$ cat src/rtl/mem_access_unit_if.sv
// Data-bus interface between the memory access unit (master) and the data memory (slave).
interface mem_access_unit_if #(
    parameter int XLEN = 64
);
    logic            dreq_valid;
    logic [XLEN-1:0] dreq_addr;
    logic [2:0]      dreq_size;
    logic [7:0]      dreq_strobe;
    logic [XLEN-1:0] dreq_data;
    logic            dresp_addr_ok;
    logic            dresp_data_ok;
    logic [XLEN-1:0] dresp_data;

    modport master (
        output dreq_valid, dreq_addr, dreq_size, dreq_strobe, dreq_data,
        input  dresp_addr_ok, dresp_data_ok, dresp_data
    );

    modport slave (
        input  dreq_valid, dreq_addr, dreq_size, dreq_strobe, dreq_data,
        output dresp_addr_ok, dresp_data_ok, dresp_data
    );
endinterface

$ cat src/rtl/mem_access_unit.sv
// Memory-stage load/store unit: issues one data-bus request per memory op and stalls until it completes.
// Optional build macro MEM_MISALIGN_CHECK_EN traps misaligned accesses instead of issuing them.
module mem_access_unit #(
    parameter int XLEN = 64
) (
    input  logic                 clk,
    input  logic                 reset,
    input  logic                 in_valid,
    input  logic                 in_is_load,
    input  logic                 in_is_store,
    input  logic [2:0]           in_funct3,
    input  logic [XLEN-1:0]      in_addr,
    input  logic [XLEN-1:0]      in_wdata,
    output logic                 stall,
    mem_access_unit_if.master    dbus,
    output logic                 out_done,
    output logic [XLEN-1:0]      out_rdata,
    output logic                 exc_misaligned
);

    typedef enum logic [1:0] {IDLE, WAIT, DONE} state_t;

    state_t          state, state_next;
    logic            mem_op;
    logic            misaligned;
    logic [2:0]      off_in;
    logic [7:0]      size_mask;
    logic [14:0]     strobe_wide;
    logic [7:0]      strobe_in;
    logic [XLEN-1:0] wdata_in;

    logic [XLEN-1:0] addr_q;
    logic [1:0]      size_q;
    logic [7:0]      strobe_q;
    logic [XLEN-1:0] data_q;
    logic [2:0]      funct3_q;
    logic            is_store_q;
    logic [XLEN-1:0] rdata_q;
    logic [XLEN-1:0] load_shifted;
    logic [XLEN-1:0] load_fmt;

    assign mem_op = in_valid & (in_is_load | in_is_store);
    assign off_in = in_addr[2:0];

    always_comb begin
        case (in_funct3[1:0])
            2'd0:    size_mask = 8'h01;
            2'd1:    size_mask = 8'h03;
            2'd2:    size_mask = 8'h0F;
            default: size_mask = 8'hFF;
        endcase
    end

    // Lanes shifted past byte 7 fall off; loads carry no strobes and no write data.
    assign strobe_wide = {7'd0, size_mask} << off_in;
    assign strobe_in   = in_is_store ? strobe_wide[7:0] : 8'h00;
    assign wdata_in    = in_is_store ? (in_wdata << {off_in, 3'b000}) : '0;

`ifdef MEM_MISALIGN_CHECK_EN
    logic [3:0] size_bytes;
    logic [3:0] align_bits;
    logic       exc_q;

    assign size_bytes     = 4'd1 << in_funct3[1:0];
    assign align_bits     = size_bytes - 4'd1;
    assign misaligned     = |(off_in & align_bits[2:0]);
    assign exc_misaligned = exc_q & (state == DONE);

    always_ff @(posedge clk) begin
        if (reset) begin
            exc_q <= 1'b0;
        end else if (state == IDLE && mem_op) begin
            exc_q <= misaligned;
        end
    end
`else
    assign misaligned     = 1'b0;
    assign exc_misaligned = 1'b0;
`endif

    always_comb begin
        state_next = state;
        stall      = 1'b0;
        case (state)
            IDLE: begin
                if (mem_op) begin
                    stall      = 1'b1;
                    state_next = misaligned ? DONE : WAIT;
                end
            end
            WAIT: begin
                stall = 1'b1;
                if (dbus.dresp_data_ok) begin
                    state_next = DONE;
                end
            end
            DONE:    state_next = IDLE;
            default: state_next = IDLE;
        endcase
    end

    // Select the addressed bytes of the returned word, then sign- or zero-extend by access size.
    always_comb begin
        load_shifted = dbus.dresp_data >> {addr_q[2:0], 3'b000};
        load_fmt     = load_shifted;
        case (size_q)
            2'd0: load_fmt = funct3_q[2] ? {{(XLEN-8){1'b0}}, load_shifted[7:0]}
                                         : {{(XLEN-8){load_shifted[7]}}, load_shifted[7:0]};
            2'd1: load_fmt = funct3_q[2] ? {{(XLEN-16){1'b0}}, load_shifted[15:0]}
                                         : {{(XLEN-16){load_shifted[15]}}, load_shifted[15:0]};
            2'd2: load_fmt = funct3_q[2] ? {{(XLEN-32){1'b0}}, load_shifted[31:0]}
                                         : {{(XLEN-32){load_shifted[31]}}, load_shifted[31:0]};
            default: load_fmt = load_shifted;
        endcase
    end

    always_ff @(posedge clk) begin
        if (reset) begin
            state      <= IDLE;
            addr_q     <= '0;
            size_q     <= 2'd0;
            strobe_q   <= 8'h00;
            data_q     <= '0;
            funct3_q   <= 3'd0;
            is_store_q <= 1'b0;
            rdata_q    <= '0;
        end else begin
            state <= state_next;
            case (state)
                IDLE: begin
                    if (mem_op) begin
                        addr_q     <= in_addr;
                        size_q     <= in_funct3[1:0];
                        strobe_q   <= strobe_in;
                        data_q     <= wdata_in;
                        funct3_q   <= in_funct3;
                        is_store_q <= in_is_store;
                        rdata_q    <= '0;
                    end
                end
                WAIT: begin
                    if (dbus.dresp_data_ok) begin
                        rdata_q <= is_store_q ? '0 : load_fmt;
                    end
                end
                default: ;
            endcase
        end
    end

    assign dbus.dreq_valid  = (state == WAIT);
    assign dbus.dreq_addr   = addr_q;
    assign dbus.dreq_size   = {1'b0, size_q};
    assign dbus.dreq_strobe = strobe_q;
    assign dbus.dreq_data   = data_q;
    assign out_done         = (state == DONE);
    assign out_rdata        = rdata_q;

endmodule

$ cat src/flat_wrapper.sv
// flat-port wrapper written by rule: the top's interface ports become plain ports
module mem_access_unit_flat 
#(
    parameter int XLEN = 64
)
  (clk, reset, in_valid, in_is_load, in_is_store, in_funct3, in_addr, in_wdata, stall, out_done, out_rdata, exc_misaligned, dbus_dreq_valid, dbus_dreq_addr, dbus_dreq_size, dbus_dreq_strobe, dbus_dreq_data, dbus_dresp_addr_ok, dbus_dresp_data_ok, dbus_dresp_data);
  mem_access_unit_if #(.XLEN(XLEN)) dbus_i ();
  input  logic clk;
  input  logic reset;
  input  logic in_valid;
  input  logic in_is_load;
  input  logic in_is_store;
  input  logic [2:0] in_funct3;
  input  logic [XLEN-1:0] in_addr;
  input  logic [XLEN-1:0] in_wdata;
  output logic stall;
  output logic out_done;
  output logic [XLEN-1:0] out_rdata;
  output logic exc_misaligned;
  output wire logic [$bits(dbus_i.dreq_valid)-1:0] dbus_dreq_valid;
  output wire logic [$bits(dbus_i.dreq_addr)-1:0] dbus_dreq_addr;
  output wire logic [$bits(dbus_i.dreq_size)-1:0] dbus_dreq_size;
  output wire logic [$bits(dbus_i.dreq_strobe)-1:0] dbus_dreq_strobe;
  output wire logic [$bits(dbus_i.dreq_data)-1:0] dbus_dreq_data;
  input wire logic [$bits(dbus_i.dresp_addr_ok)-1:0] dbus_dresp_addr_ok;
  input wire logic [$bits(dbus_i.dresp_data_ok)-1:0] dbus_dresp_data_ok;
  input wire logic [$bits(dbus_i.dresp_data)-1:0] dbus_dresp_data;
  assign dbus_dreq_valid = dbus_i.dreq_valid;
  assign dbus_dreq_addr = dbus_i.dreq_addr;
  assign dbus_dreq_size = dbus_i.dreq_size;
  assign dbus_dreq_strobe = dbus_i.dreq_strobe;
  assign dbus_dreq_data = dbus_i.dreq_data;
  assign dbus_i.dresp_addr_ok = dbus_dresp_addr_ok;
  assign dbus_i.dresp_data_ok = dbus_dresp_data_ok;
  assign dbus_i.dresp_data = dbus_dresp_data;
  mem_access_unit #(.XLEN(XLEN)) u_core (.clk(clk), .reset(reset), .in_valid(in_valid), .in_is_load(in_is_load), .in_is_store(in_is_store), .in_funct3(in_funct3), .in_addr(in_addr), .in_wdata(in_wdata), .stall(stall), .dbus(dbus_i), .out_done(out_done), .out_rdata(out_rdata), .exc_misaligned(exc_misaligned));
endmodule
$ cat config.mk
export PLATFORM = asap7
export DESIGN_NAME = mem_access_unit_flat
export DESIGN_NICKNAME = d
export VERILOG_FILES = /design/src/rtl/mem_access_unit_if.sv /design/src/rtl/mem_access_unit.sv /design/src/flat_wrapper.sv
export SDC_FILE = /design/constraint.sdc
export NUM_CORES = 1
export LEC_CHECK = 0
export BUFFER_PORTS_ARGS = -buffer_cell BUFx4_ASAP7_75t_R
export CORE_MARGIN = 1
export CORE_UTILIZATION = 38
export CORNER = TC
export DETAILED_ROUTE_END_ITERATION = 8
export GPL_TIMING_DRIVEN = 0
export PLACE_DENSITY = 0.73
export SLEW_MARGIN = 0
export SYNTH_ARGS = -nofsm -noshare
export SYNTH_HDL_FRONTEND = slang
export SYNTH_SLANG_ARGS = --single-unit
$ cat constraint.sdc
# times in ps, capacitances in fF
create_clock -name clk -period 390 [get_ports clk]
set_input_delay 97.5 -clock clk [delete_from_list [all_inputs] [get_ports clk]]
set_output_delay 97.5 -clock clk [all_outputs]
set_load 5 [all_outputs]
==> impl_results.md, run 1 <==
- Clock Skew: 9.829 ps
- CP Data Required Time: 293 ps
- Largest area contributor in the netlist: DFFHQNx1
- ANT nets after route: 0
- Ys Warns: 1
- Fin. Hold Viols: 0
- Hpwl dp: 5133 µm
- Final layout net count: 2,206
- IO Count: 409
- Cells after Synth: 1,586
- RePlAce Congestion: 0.6413
- Share of cells above drive strength 1: 53.15%
- Maximum vdd drop: 4.219 mV
- Crit. Startpoint: u_core.state[1]$_SDFFE_PP0P_
- Gate power share: 32.0%
- Compound-cell area share of the yosys netlist: 37.11%
- R2R Path Start: u_core.dbus.dreq_addr[1]$_SDFFE_PP0P_
- CP max FO: 26
- Worst Hold Margin: 39.30 ps
- Num CTS Buffers: 15
- Synth Register Bits: 206
- Top post-synthesis cells by area: DFFHQNx1, OA211x2, AND2x2
- Post-Route WL: 6301 µm
- Die Y-Extent: 24.23 µm
- Slew @ Worst Pin: 102.4 ps
- Post-layout util: 48.96%
- Post-synthesis sequential area ratio: 31.99%
- Vias in the first global route: 15.17k
- Crit share post-route: 95.79%
- Status: finished clean
- Row count: 82
- Clock slew at reported path FFs: 17 ps
- Drt wl/cell: 2.894 µm
- CP arrival: 276 ps
- Unrepaired setup endpoints after global routing: false
- DR DRC count: 0
- Port Buffers: 403
- Cell internal pwr: 1.275 mW
- Final Power: 1.858 mW
- Largest net degree at the start of global routing: 27
- Root buf cell: BUFx8
- Clock Power Share: 31.0%
- Post-CTS Hold Buffers: 0
- Slowest stage cell, crit path: DFFHQNx1
- CTS Buffer Depth: 3
- Peak Freq: 2.677 GHz
- Cell family with most CP delay: simple AND/OR/NAND/NOR gates
- Adder-cell share of the synthesized area: 0%
- Vias: 16.92k
- Hold WC Path Type: input pin to register
- Setup CP Type: register to primary output
- Initial Util: 38.22%
- Max-Cap Viols: 0
- P_sw: 0.5829 mW
- Final setup viols: 0
- Die area: 587.1 µm²
- Synth cell types: 34
- Largest family of logic cells by synthesized area: compound AO/OA/AOI/OAI gates
- Clock Sinks: 206
- Clock Latency Late Sink: 87 ps
- Gr usage total: 12.43%
- Simple-Gate Fraction of Synth Area: 18.84%
- Pre-Repair DR Iteration Count: 4
- Avg Vias per Cell: 7.773
- CTS H-tree depth: 1
- Area delta synth->final: 28.11%
- Crit-path max cell delay: 56 ps
- Most frequent cells in the layout: BUFx4, INVx1, DFFHQNx1
- XOR/XNOR Fraction of Synth Area: 0%
- Static leakage: 238.6 nW
- Fin. max-slew vios: 0
- 1st-iter DRT viols: 351
- Critical Path, Cell by Cell: AND3x4, OA21x2, BUFx12f, OR2x2, BUFx4f
- Final Instance Area: 240.6 µm²
- Setup TNS: 0 ps
- HP Start: dbus_dresp_data_ok
- Switching share of power: 31.37%
- Synth Cell Area: 187.8 µm²
- Sum of buffers and inverters on the critical path: 2
- Most common cell after layout, fill and taps aside: BUFx4
- First-pass GRT wire length: 9084 µm
- Worst setup EP type: primary output
- Tmin final: 373.6 ps
- Core area: 491.4 µm²
- Area after DPL: 233.7 µm²
- Die width: 24.23 µm
- Syn avg cell area: 0.1184 µm²
- Top cell type's share of synthesized area: 31.99%
- Ant diodes: 0
- Kind of start point of the critical path: register
- Max_slew headroom: 67.99%
- Total grt overflow: 0
- Power density cells: 7724 mW/mm²
- Sequential share of power: 36.9%
- CTS tree: done
## per-layer routing
| layer | vias up | wire length, µm | share of wire [%] | track usage (%) |
|---|---|---|---|---|
| M7 | - | 0 | 0 | 0 |
| M6 | 2 | 6 | 0.095 | 0 |
| M5 | 12 | 351 | 5.6 | 3.805 |
| M4 | 317 | 885 | 14 | 4.839 |
| M3 | 1496 | 2900 | 46 | 24.63 |
| M2 | 8861 | 2156 | 34 | 27.48 |
| M1 | 6234 | - | - | - |
## worst paths after layout
kind	to	cells past startpoint	slack, ps
max	stall	5	16
min	u_core.state[1]$_SDFFE_PP0P_	2	39
max reg2reg	u_core.out_rdata[37]$_SDFFE_PP0P_	9	44
min reg2reg	u_core.dbus.dreq_data[24]$_SDFFE_PP0P_	2	67
## area by class of cell
cell class	instances	area [µm²]
Timing Repair Buffer	405	41.32
Tap cell	164	4.782
Clock buffer	21	5.847
Multi-Input combinational cell	970	105.1
Clock inverter	5	0.9623
Fill cell	2411	250.8
Sequential cell	206	60.07
Tie cell	2	0.08748
Buffer	140	10.88
Inverter	264	11.58
## metrics by stage
step | setup slack, ps | cells
4_1_cts | 4.450 | 2178
2_1_floorplan | 28.63 | 1587
3_5_place_dp | -46.89 | 2154
3_3_place_gp | -47.15 | 2154
5_1_grt | 3.928 | 2177
6_report | 16.42 | 2177
## kinds of logic after synthesis
kind of cell | count (synthesis)
compound gates | 569
buf+inv | 409
simple gates | 401
flops | 206
other cells | 1
## worst register-to-register path, stage delays in order (launching register included)
cell and delay [ps]:
DFFHQNx1 56, BUFx6f 25, INVx2 13, BUFx6f 28, OA211x2 46, OAI21x1 12
OA211x2 30, AOI211x1 54, BUFx6f 46, AOI221x1 21
## flip-flops by register name, summed over array words and instances (netlist names)
signal,cells
u_core.state,2
u_core.funct3_q,2
u_core.size_q,1
u_core.out_rdata,64
u_core.is_store_q,1
u_core.dbus.dreq_strobe,8
u_core.dbus.dreq_addr,64
u_core.dbus.dreq_data,64
## power by group through the flow
stage,clock (mW),combinational (mW),sequential [mW]
3_3_place_gp,0,0.587,0.707
2_1_floorplan,0,0.406,0.704
5_1_grt,0.600,0.615,0.687
6_report,0.576,0.595,0.687
3_5_place_dp,0,0.590,0.707
4_1_cts,0.581,0.592,0.688
## what timing repair did
action,in CTS,in global routing
setup endpoints to repair,2,5
setup buffers,1,1
resized for setup,4,3
gates cloned,0,0
pin swaps,0,1
## synthesized netlist by cell type
cell,n
AO32x1,11
BUFx2,135
AOI221x1,21
AND4x1,1
AND2x2,134
NOR2x1,46
INVx2,2
NAND2x1,91
OA21x2,74
AOI211x1,27
AO22x1,22
OA211x2,150
OA22x2,11
BUFx4f,1
OAI21x1,14
OA222x2,23
BUFx3,4
AND3x4,1
AO21x1,107
AOI22x1,19
NAND3x1,2
OR4x1,1
OA221x2,3
BUFx6f,5
INVx1,262
OA33x2,6
OAI22x1,19
DFFHQNx1,206
AOI21x1,45
AO221x1,17
OR2x2,95
TIELOx1,1
OR3x1,12
AND3x1,18
Note: power is estimated with default switching activity, not from simulation.
==> inputs of run 2 (changes only) <==
--- a/config.mk
+++ b/config.mk
@@ -6,6 +6,7 @@
 export NUM_CORES = 1
 export LEC_CHECK = 0
 export BUFFER_PORTS_ARGS = -buffer_cell BUFx4_ASAP7_75t_R
+export CORE_ASPECT_RATIO = 0.75
 export CORE_MARGIN = 1
 export CORE_UTILIZATION = 38
 export CORNER = TC
==> run 2 against run 1 <==
  * Sequential share of layout area increased by 0.077 points
  * Sequential power hardly changed
  * Critical path type unchanged
  * Routed wire length is 2.3% higher
  * Die area grew 0.16%
==> impl_results.md, run 2 (synthesized netlist as in run 1, its figures left out) <==
- Status: finished clean
- Share of cells above drive strength 1: 53.08% (-0.070 points)
- Post-layout util: 48.88% (-0.082 points)
- Total grt overflow: 0 (unchanged)
- Setup WS pre-CTS: -47.49 ps (-0.5923 ps)
- Final layout net count: 2,207 (+0.045%)
- Gr usage total: 12.59% (+0.15 points)
- Hold WC Path Type: input pin to register
- CP Data Required Time: 293 ps (about the same)
- Pre-Repair DR Iteration Count: 4 (unchanged)
- Post-Route WL: 6446 µm (+2.3%)
- Max_slew headroom: 63.74% (-4.2 points)
- Die area: 588.0 µm² (+0.16%)
- Ant diodes: 0 (unchanged)
- Final Power: 1.801 mW (-3.1%)
- R2R Path Start: u_core.state[0]$_SDFFE_PP0P_
- Clock Latency Late Sink: 83 ps (-3 ps)
- Most common cell after layout, fill and taps aside: BUFx4
- Crit-path max cell delay: 60 ps (+4 ps)
- Crit share post-route: 98.49% (+2.7 points)
- 1st-iter DRT viols: 396 (+13%)
- Largest net degree at the start of global routing: 27 (unchanged)
- Sum of buffers and inverters on the critical path: 3 (+1)
- R2R cell count: 10 (+1)
- DR DRC count: 0 (unchanged)
- Setup CP Type: register to primary output
- IO Count: 409 (unchanged)
- Maximum vdd drop: 3.553 mV (-16%)
- Peak Freq: 2.603 GHz (-2.7%)
- Kind of start point of the critical path: register
- CTS Buffer Depth: 3 (unchanged)
- Row count: 71 (-13%)
- Avg Vias per Cell: 7.984 (+2.7%)
- CTS tree: done
- Final Instance Area: 239.8 µm² (-0.31%)
- M2 Routed Length: 2322 µm (+7.7%)
- ANT nets after route: 0 (unchanged)
- Die Y-Extent: 21.25 µm (-12%)
- Initial Util: 38.27% (+0.055 points)
- CTS H-tree depth: 1 (unchanged)
- Cell family with most CP delay: buffers and inverters
- M4 WL: 1114 µm (+26%)
- Num CTS Buffers: 13 (-2)
- Worst R2R End: u_core.out_rdata[57]$_SDFFE_PP0P_
- Static leakage: 237.4 nW (-0.51%)
- Setup TNS: 0 ps (unchanged)
- R2R setup slack: 29 ps (-15 ps)
- RePlAce Congestion: 0.6588 (+2.7%)
- Vias: 17.47k (+3.2%)
- Most frequent cells in the layout: BUFx4, INVx1, DFFHQNx1
- Clock slew at reported path FFs: 17 ps (about the same)
- Clock Sinks: 206 (unchanged)
- Hpwl dp: 5244 µm (+2.2%)
- Unrepaired setup endpoints after global routing: false
- Root buf cell: BUFx8
- Crit. Startpoint: u_core.dbus.dreq_addr[0]$_SDFFE_PP0P_
- Area delta synth->final: 27.72%
- Die width: 27.67 µm (+14%)
- Clock Skew: 7.292 ps (-2.537 ps)
- Max-Cap Viols: 0 (unchanged)
- CP arrival: 287 ps (+11 ps)
- Drt wl/cell: 2.946 µm (+1.8%)
- First-pass GRT wire length: 9188 µm (+1.1%)
- Tmin final: 384.1 ps (+10.54 ps)
- Port Buffers: 403 (unchanged)
- Vias in the first global route: 15.47k (+2.0%)
- Worst setup EP type: primary output
- Slowest stage cell, crit path: DFFHQNx1
- Final setup viols: 0 (unchanged)
- Setup ws final: 5.871 ps (-10.54 ps)
- M3 WL post-DR: 2706 µm (-6.7%)
- Fin. max-slew vios: 0 (unchanged)
- Power density cells: 7511 mW/mm² (-2.8%)
- CP max FO: 19 (-27%)
- Slew @ Worst Pin: 116.0 ps (+13.59 ps)
- Critical Path, Cell by Cell: INVx1, BUFx2, BUFx4
- Post-CTS Hold Buffers: 0 (unchanged)
- Fin. Hold Viols: 0 (unchanged)
- Uppermost layer routed: M6
- Cell depth of the worst setup path: 3 (-2)
- Critical Path End: dbus_dreq_addr[0]
- Core area: 490.7 µm² (-0.14%)
- Area after DPL: 234.2 µm² (+0.17%)
==> run 2: changes by cell type in the layout (fill, tap and decap cells not counted), sizes merged <==
cell     before  now
BUF         566  567
INV         267  265
CKINVDC       2    0
==> run 2: where the power goes <==
part	switching [mW]	internal, mW	leakage [nW]
registers	0.0137	0.672	45.7
clock network	0.226	0.287	8.36
logic	0.326	0.277	183
total	0.565	1.24	237
==> run 2: area by class of cell <==
type	instances	area, µm²
Buffer	140	10.86
Clock buffer	19	5.249
Clock inverter	1	0.1458
Fill cell	2486	250.8
Inverter	264	11.58
Multi-Input combinational cell	970	105.1
Sequential cell	206	60.07
Tap cell	178	5.190
Tie cell	2	0.08748
Timing Repair Buffer	408	41.60
==> run 2: per-stage QoR <==
stage,hold WS [ps],std cells
6_report,42.03,2188
5_1_grt,35.79,2188
4_1_cts,39.95,2185
3_5_place_dp,66.39,2168
3_3_place_gp,66.29,2168
2_1_floorplan,64.70,1587
==> run 2: worst min-delay path by stage <==
stage	startpoint	end	slack (ps)	cells after the start
floorplan	u_core.dbus.dreq_data[24]$_SDFFE_PP0P_	u_core.dbus.dreq_data[24]$_SDFFE_PP0P_	65	2
global placement	u_core.dbus.dreq_strobe[3]$_SDFFE_PP0P_	u_core.dbus.dreq_strobe[3]$_SDFFE_PP0P_	66	2
detailed placement	u_core.dbus.dreq_strobe[3]$_SDFFE_PP0P_	u_core.dbus.dreq_strobe[3]$_SDFFE_PP0P_	66	2
CTS	dbus_dresp_data_ok	u_core.state[1]$_SDFFE_PP0P_	40	2
global route	dbus_dresp_data_ok	u_core.state[1]$_SDFFE_PP0P_	36	2
finish	dbus_dresp_data_ok	u_core.state[1]$_SDFFE_PP0P_	42	2
==> run 2: repair_timing <==
| item | CTS | global route |
|---|---|---|
| resized for setup | 3 | 4 |
| cloned | 0 | 1 |
| pin swaps | 0 | 1 |
| endpoints found under the setup margin | 2 | 4 |
| setup buffers | 0 | 4 |
==> run 2: layer usage <==
| layer | vias to the layer above | track usage (%) |
|---|---|---|
| M1 | 6232 | - |
| M2 | 9109 | 30.16 |
| M3 | 1751 | 22.39 |
| M4 | 362 | 6.357 |
| M5 | 14 | 3.058 |
| M6 | 0 | 0 |
| M7 | - | 0 |
==> inputs of run 3 (changes only) <==
==> constraint.sdc (replaced) <==
# times in ps, capacitances in fF
create_clock -name clk -period 420 [get_ports clk]
set_input_delay 105 -clock clk [delete_from_list [all_inputs] [get_ports clk]]
set_output_delay 105 -clock clk [all_outputs]
set_load 5 [all_outputs]
==> run 3 against run 2 <==
  * Clock power down 7.0%
  * Setup slack better by 11 ps
  * Count of clock-buffer cells in the layout unchanged
  * Non-clock buffer count down 3
  * Clock skew up 0.25 ps
  * Sequential share of layout area about the same
  * Via count about the same
  * Critical endpoint is now stall
  * Routed wire length about the same
  * Largest power group unchanged
  * Combinational power down 7.5%
==> impl_results.md, run 3 (synthesized netlist as in run 1, its figures left out) <==
- Most common cell after layout, fill and taps aside: BUFx4
- Post-CTS Repair Setup Buffers: 0 (unchanged)
- Setup WS pre-CTS: -32.49 ps (+15.00 ps)
- CP arrival: 298 ps (+11 ps)
- CP max FO: 26 (+7)
- Clock Skew: 7.545 ps (+0.2533 ps)
- Fin. max-slew vios: 0 (unchanged)
- Slew @ Worst Pin: 115.8 ps (-0.1737 ps)
- R2R setup slack: 60 ps (+31 ps)
- Die Y-Extent: 21.25 µm (unchanged)
- HP Start: dbus_dresp_data_ok
- CTS H-tree depth: 1 (unchanged)
- Critical Path, Cell by Cell: AND3x4, OA21x2, BUFx6f, OR2x2, BUFx4
- Root buf cell: BUFx8
- Setup CP Type: register to primary output
- Clock Sinks: 206 (unchanged)
- CP Data Required Time: 315 ps (+23 ps)
- Die area: 588.0 µm² (unchanged)
- RePlAce Congestion: 0.6588 (unchanged)
- Pre-Repair DR Iteration Count: 4 (unchanged)
- Final setup viols: 0 (unchanged)
- Avg Vias per Cell: 7.991 (about the same)
- Unrepaired setup endpoints after global routing: false
- Cell family with most CP delay: simple AND/OR/NAND/NOR gates
- Kind of start point of the critical path: register
- DR DRC count: 0 (unchanged)
- Tmin final: 402.8 ps
- Initial Util: 38.27% (unchanged)
- Fin. Hold Viols: 0 (unchanged)
- Max-Cap Viols: 0 (unchanged)
- Setup ws final: 17.16 ps (+11.29 ps)
- Gr usage total: 12.60% (+0.019 points)
- Crit-path max cell delay: 65 ps (+5 ps)
- R2R Path Start: u_core.state[0]$_SDFFE_PP0P_
- CTS tree: done
- Max_slew headroom: 63.80% (about the same)
- Final Power: 1.672 mW (-7.2%)
- Row count: 71 (unchanged)
- CTS Buffer Depth: 3 (unchanged)
- Port Buffers: 403 (unchanged)
- Die width: 27.67 µm (unchanged)
- Sum of buffers and inverters on the critical path: 2 (-1)
- Status: finished clean
- Clock slew at reported path FFs: 17 ps (about the same)
- Worst Hold Path EP: u_core.state[1]$_SDFFE_PP0P_
- Vias: 17.46k (-0.040%)
- Largest net degree at the start of global routing: 27 (unchanged)
- Total grt overflow: 0 (unchanged)
- Share of cells above drive strength 1: 53.01% (-0.070 points)
- First-pass GRT wire length: 9198 µm (+0.11%)
- Worst setup EP type: primary output
- Core area: 490.7 µm² (unchanged)
- Static leakage: 236.7 nW (-0.30%)
- R2R cell count: 9 (-1)
- ANT nets after route: 0 (unchanged)
- Worst hold stages: 2 (unchanged)
- Crit. Startpoint: u_core.state[0]$_SDFFE_PP0P_
- 1st-iter DRT viols: 424 (+7.1%)
- Ant diodes: 0 (unchanged)
- Final layout net count: 2,204 (-0.14%)
- IO Count: 409 (unchanged)
- Drt wl/cell: 2.952 µm (+0.20%)
- Most frequent cells in the layout: BUFx4, INVx1, DFFHQNx1
- Power density cells: 6983 mW/mm² (-7.0%)
- Hpwl dp: 5244 µm (unchanged)
- Num CTS Buffers: 13 (unchanged)
- Post-Route WL: 6450 µm (about the same)
- Hold WC Path Type: input pin to register
- Area delta synth->final: 27.48%
- Slowest stage cell, crit path: DFFHQNx1
- Worst R2R End: u_core.out_rdata[62]$_SDFFE_PP0P_
- Peak Freq: 2.482 GHz
- Clock Latency Late Sink: 83 ps (about the same)
- Vias in the first global route: 15.46k (-0.045%)
- Crit share post-route: 95.91%
- Maximum vdd drop: 3.304 mV (-7.0%)
## run 3: changes by cell type in the layout (fill, tap and decap cells not counted), sizes merged
cell / previous run / this run
BUF: 567 / 564
## run 3: cell type report
cell class	count	area, µm²
Sequential cell	206	60.07
Tie cell	2	0.08748
Clock buffer	19	5.249
Timing Repair Buffer	403	41.13
Clock inverter	1	0.1458
Fill cell	2485	251.3
Multi-Input combinational cell	970	105.1
Buffer	142	10.88
Tap cell	178	5.190
Inverter	264	11.58
## run 3: power breakdown
group	switching, mW	total [mW]	internal [mW]
registers	0.0127	0.636	0.624
clock network	0.211	0.477	0.267
logic	0.302	0.558	0.256
## run 3: layer usage
| layer | GRT usage [%] | wire [µm] |
|---|---|---|
| M7 | 0 | 0 |
| M6 | 0 | 3 |
| M5 | 3.010 | 299 |
| M4 | 6.390 | 1097 |
| M3 | 22.44 | 2706 |
| M2 | 30.21 | 2343 |
## run 3: repair_timing
item,in CTS,in global routing
hold buffers,0,0
pin swaps,0,0
resized for setup,1,2
setup endpoints to repair,1,2
## run 3: how the worst max path moves through the flow
| stage | slack (ps) | end | cells past startpoint |
|---|---|---|---|
| after global placement | -32 | stall | 8 |
| after floorplan | 44 | stall | 6 |
| final | 17 | stall | 5 |
| after detailed placement | -32 | stall | 8 |
| after CTS | 6 | stall | 5 |
| after global routing | 4 | stall | 5 |
## run 3: stage by stage
stage / instances / instance area [µm²] / TNS, ps / util (%) / hold WS, ps
6_report: 2185 / 239.4 / 0 / 48.79 / 49.61
5_1_grt: 2185 / 239.4 / 0 / 48.79 / 43.29
4_1_cts: 2186 / 239.4 / 0 / 48.80 / 47.45
3_5_place_dp: 2168 / 234.2 / -32.49 / 47.72 / 66.39
3_3_place_gp: 2168 / 234.2 / -32.49 / 47.72 / 66.29
2_1_floorplan: 1587 / 187.8 / 0 / - / 64.70
## run 3: worst reg2reg max path, stage by stage, from the launching register on
cell,delay (ps)
DFFHQNx1,65
AND3x4,40
OA21x2,21
BUFx6f,28
AO21x1,32
BUFx3,28
BUFx3,38
BUFx2,40
OA21x2,34
AOI211x1,14
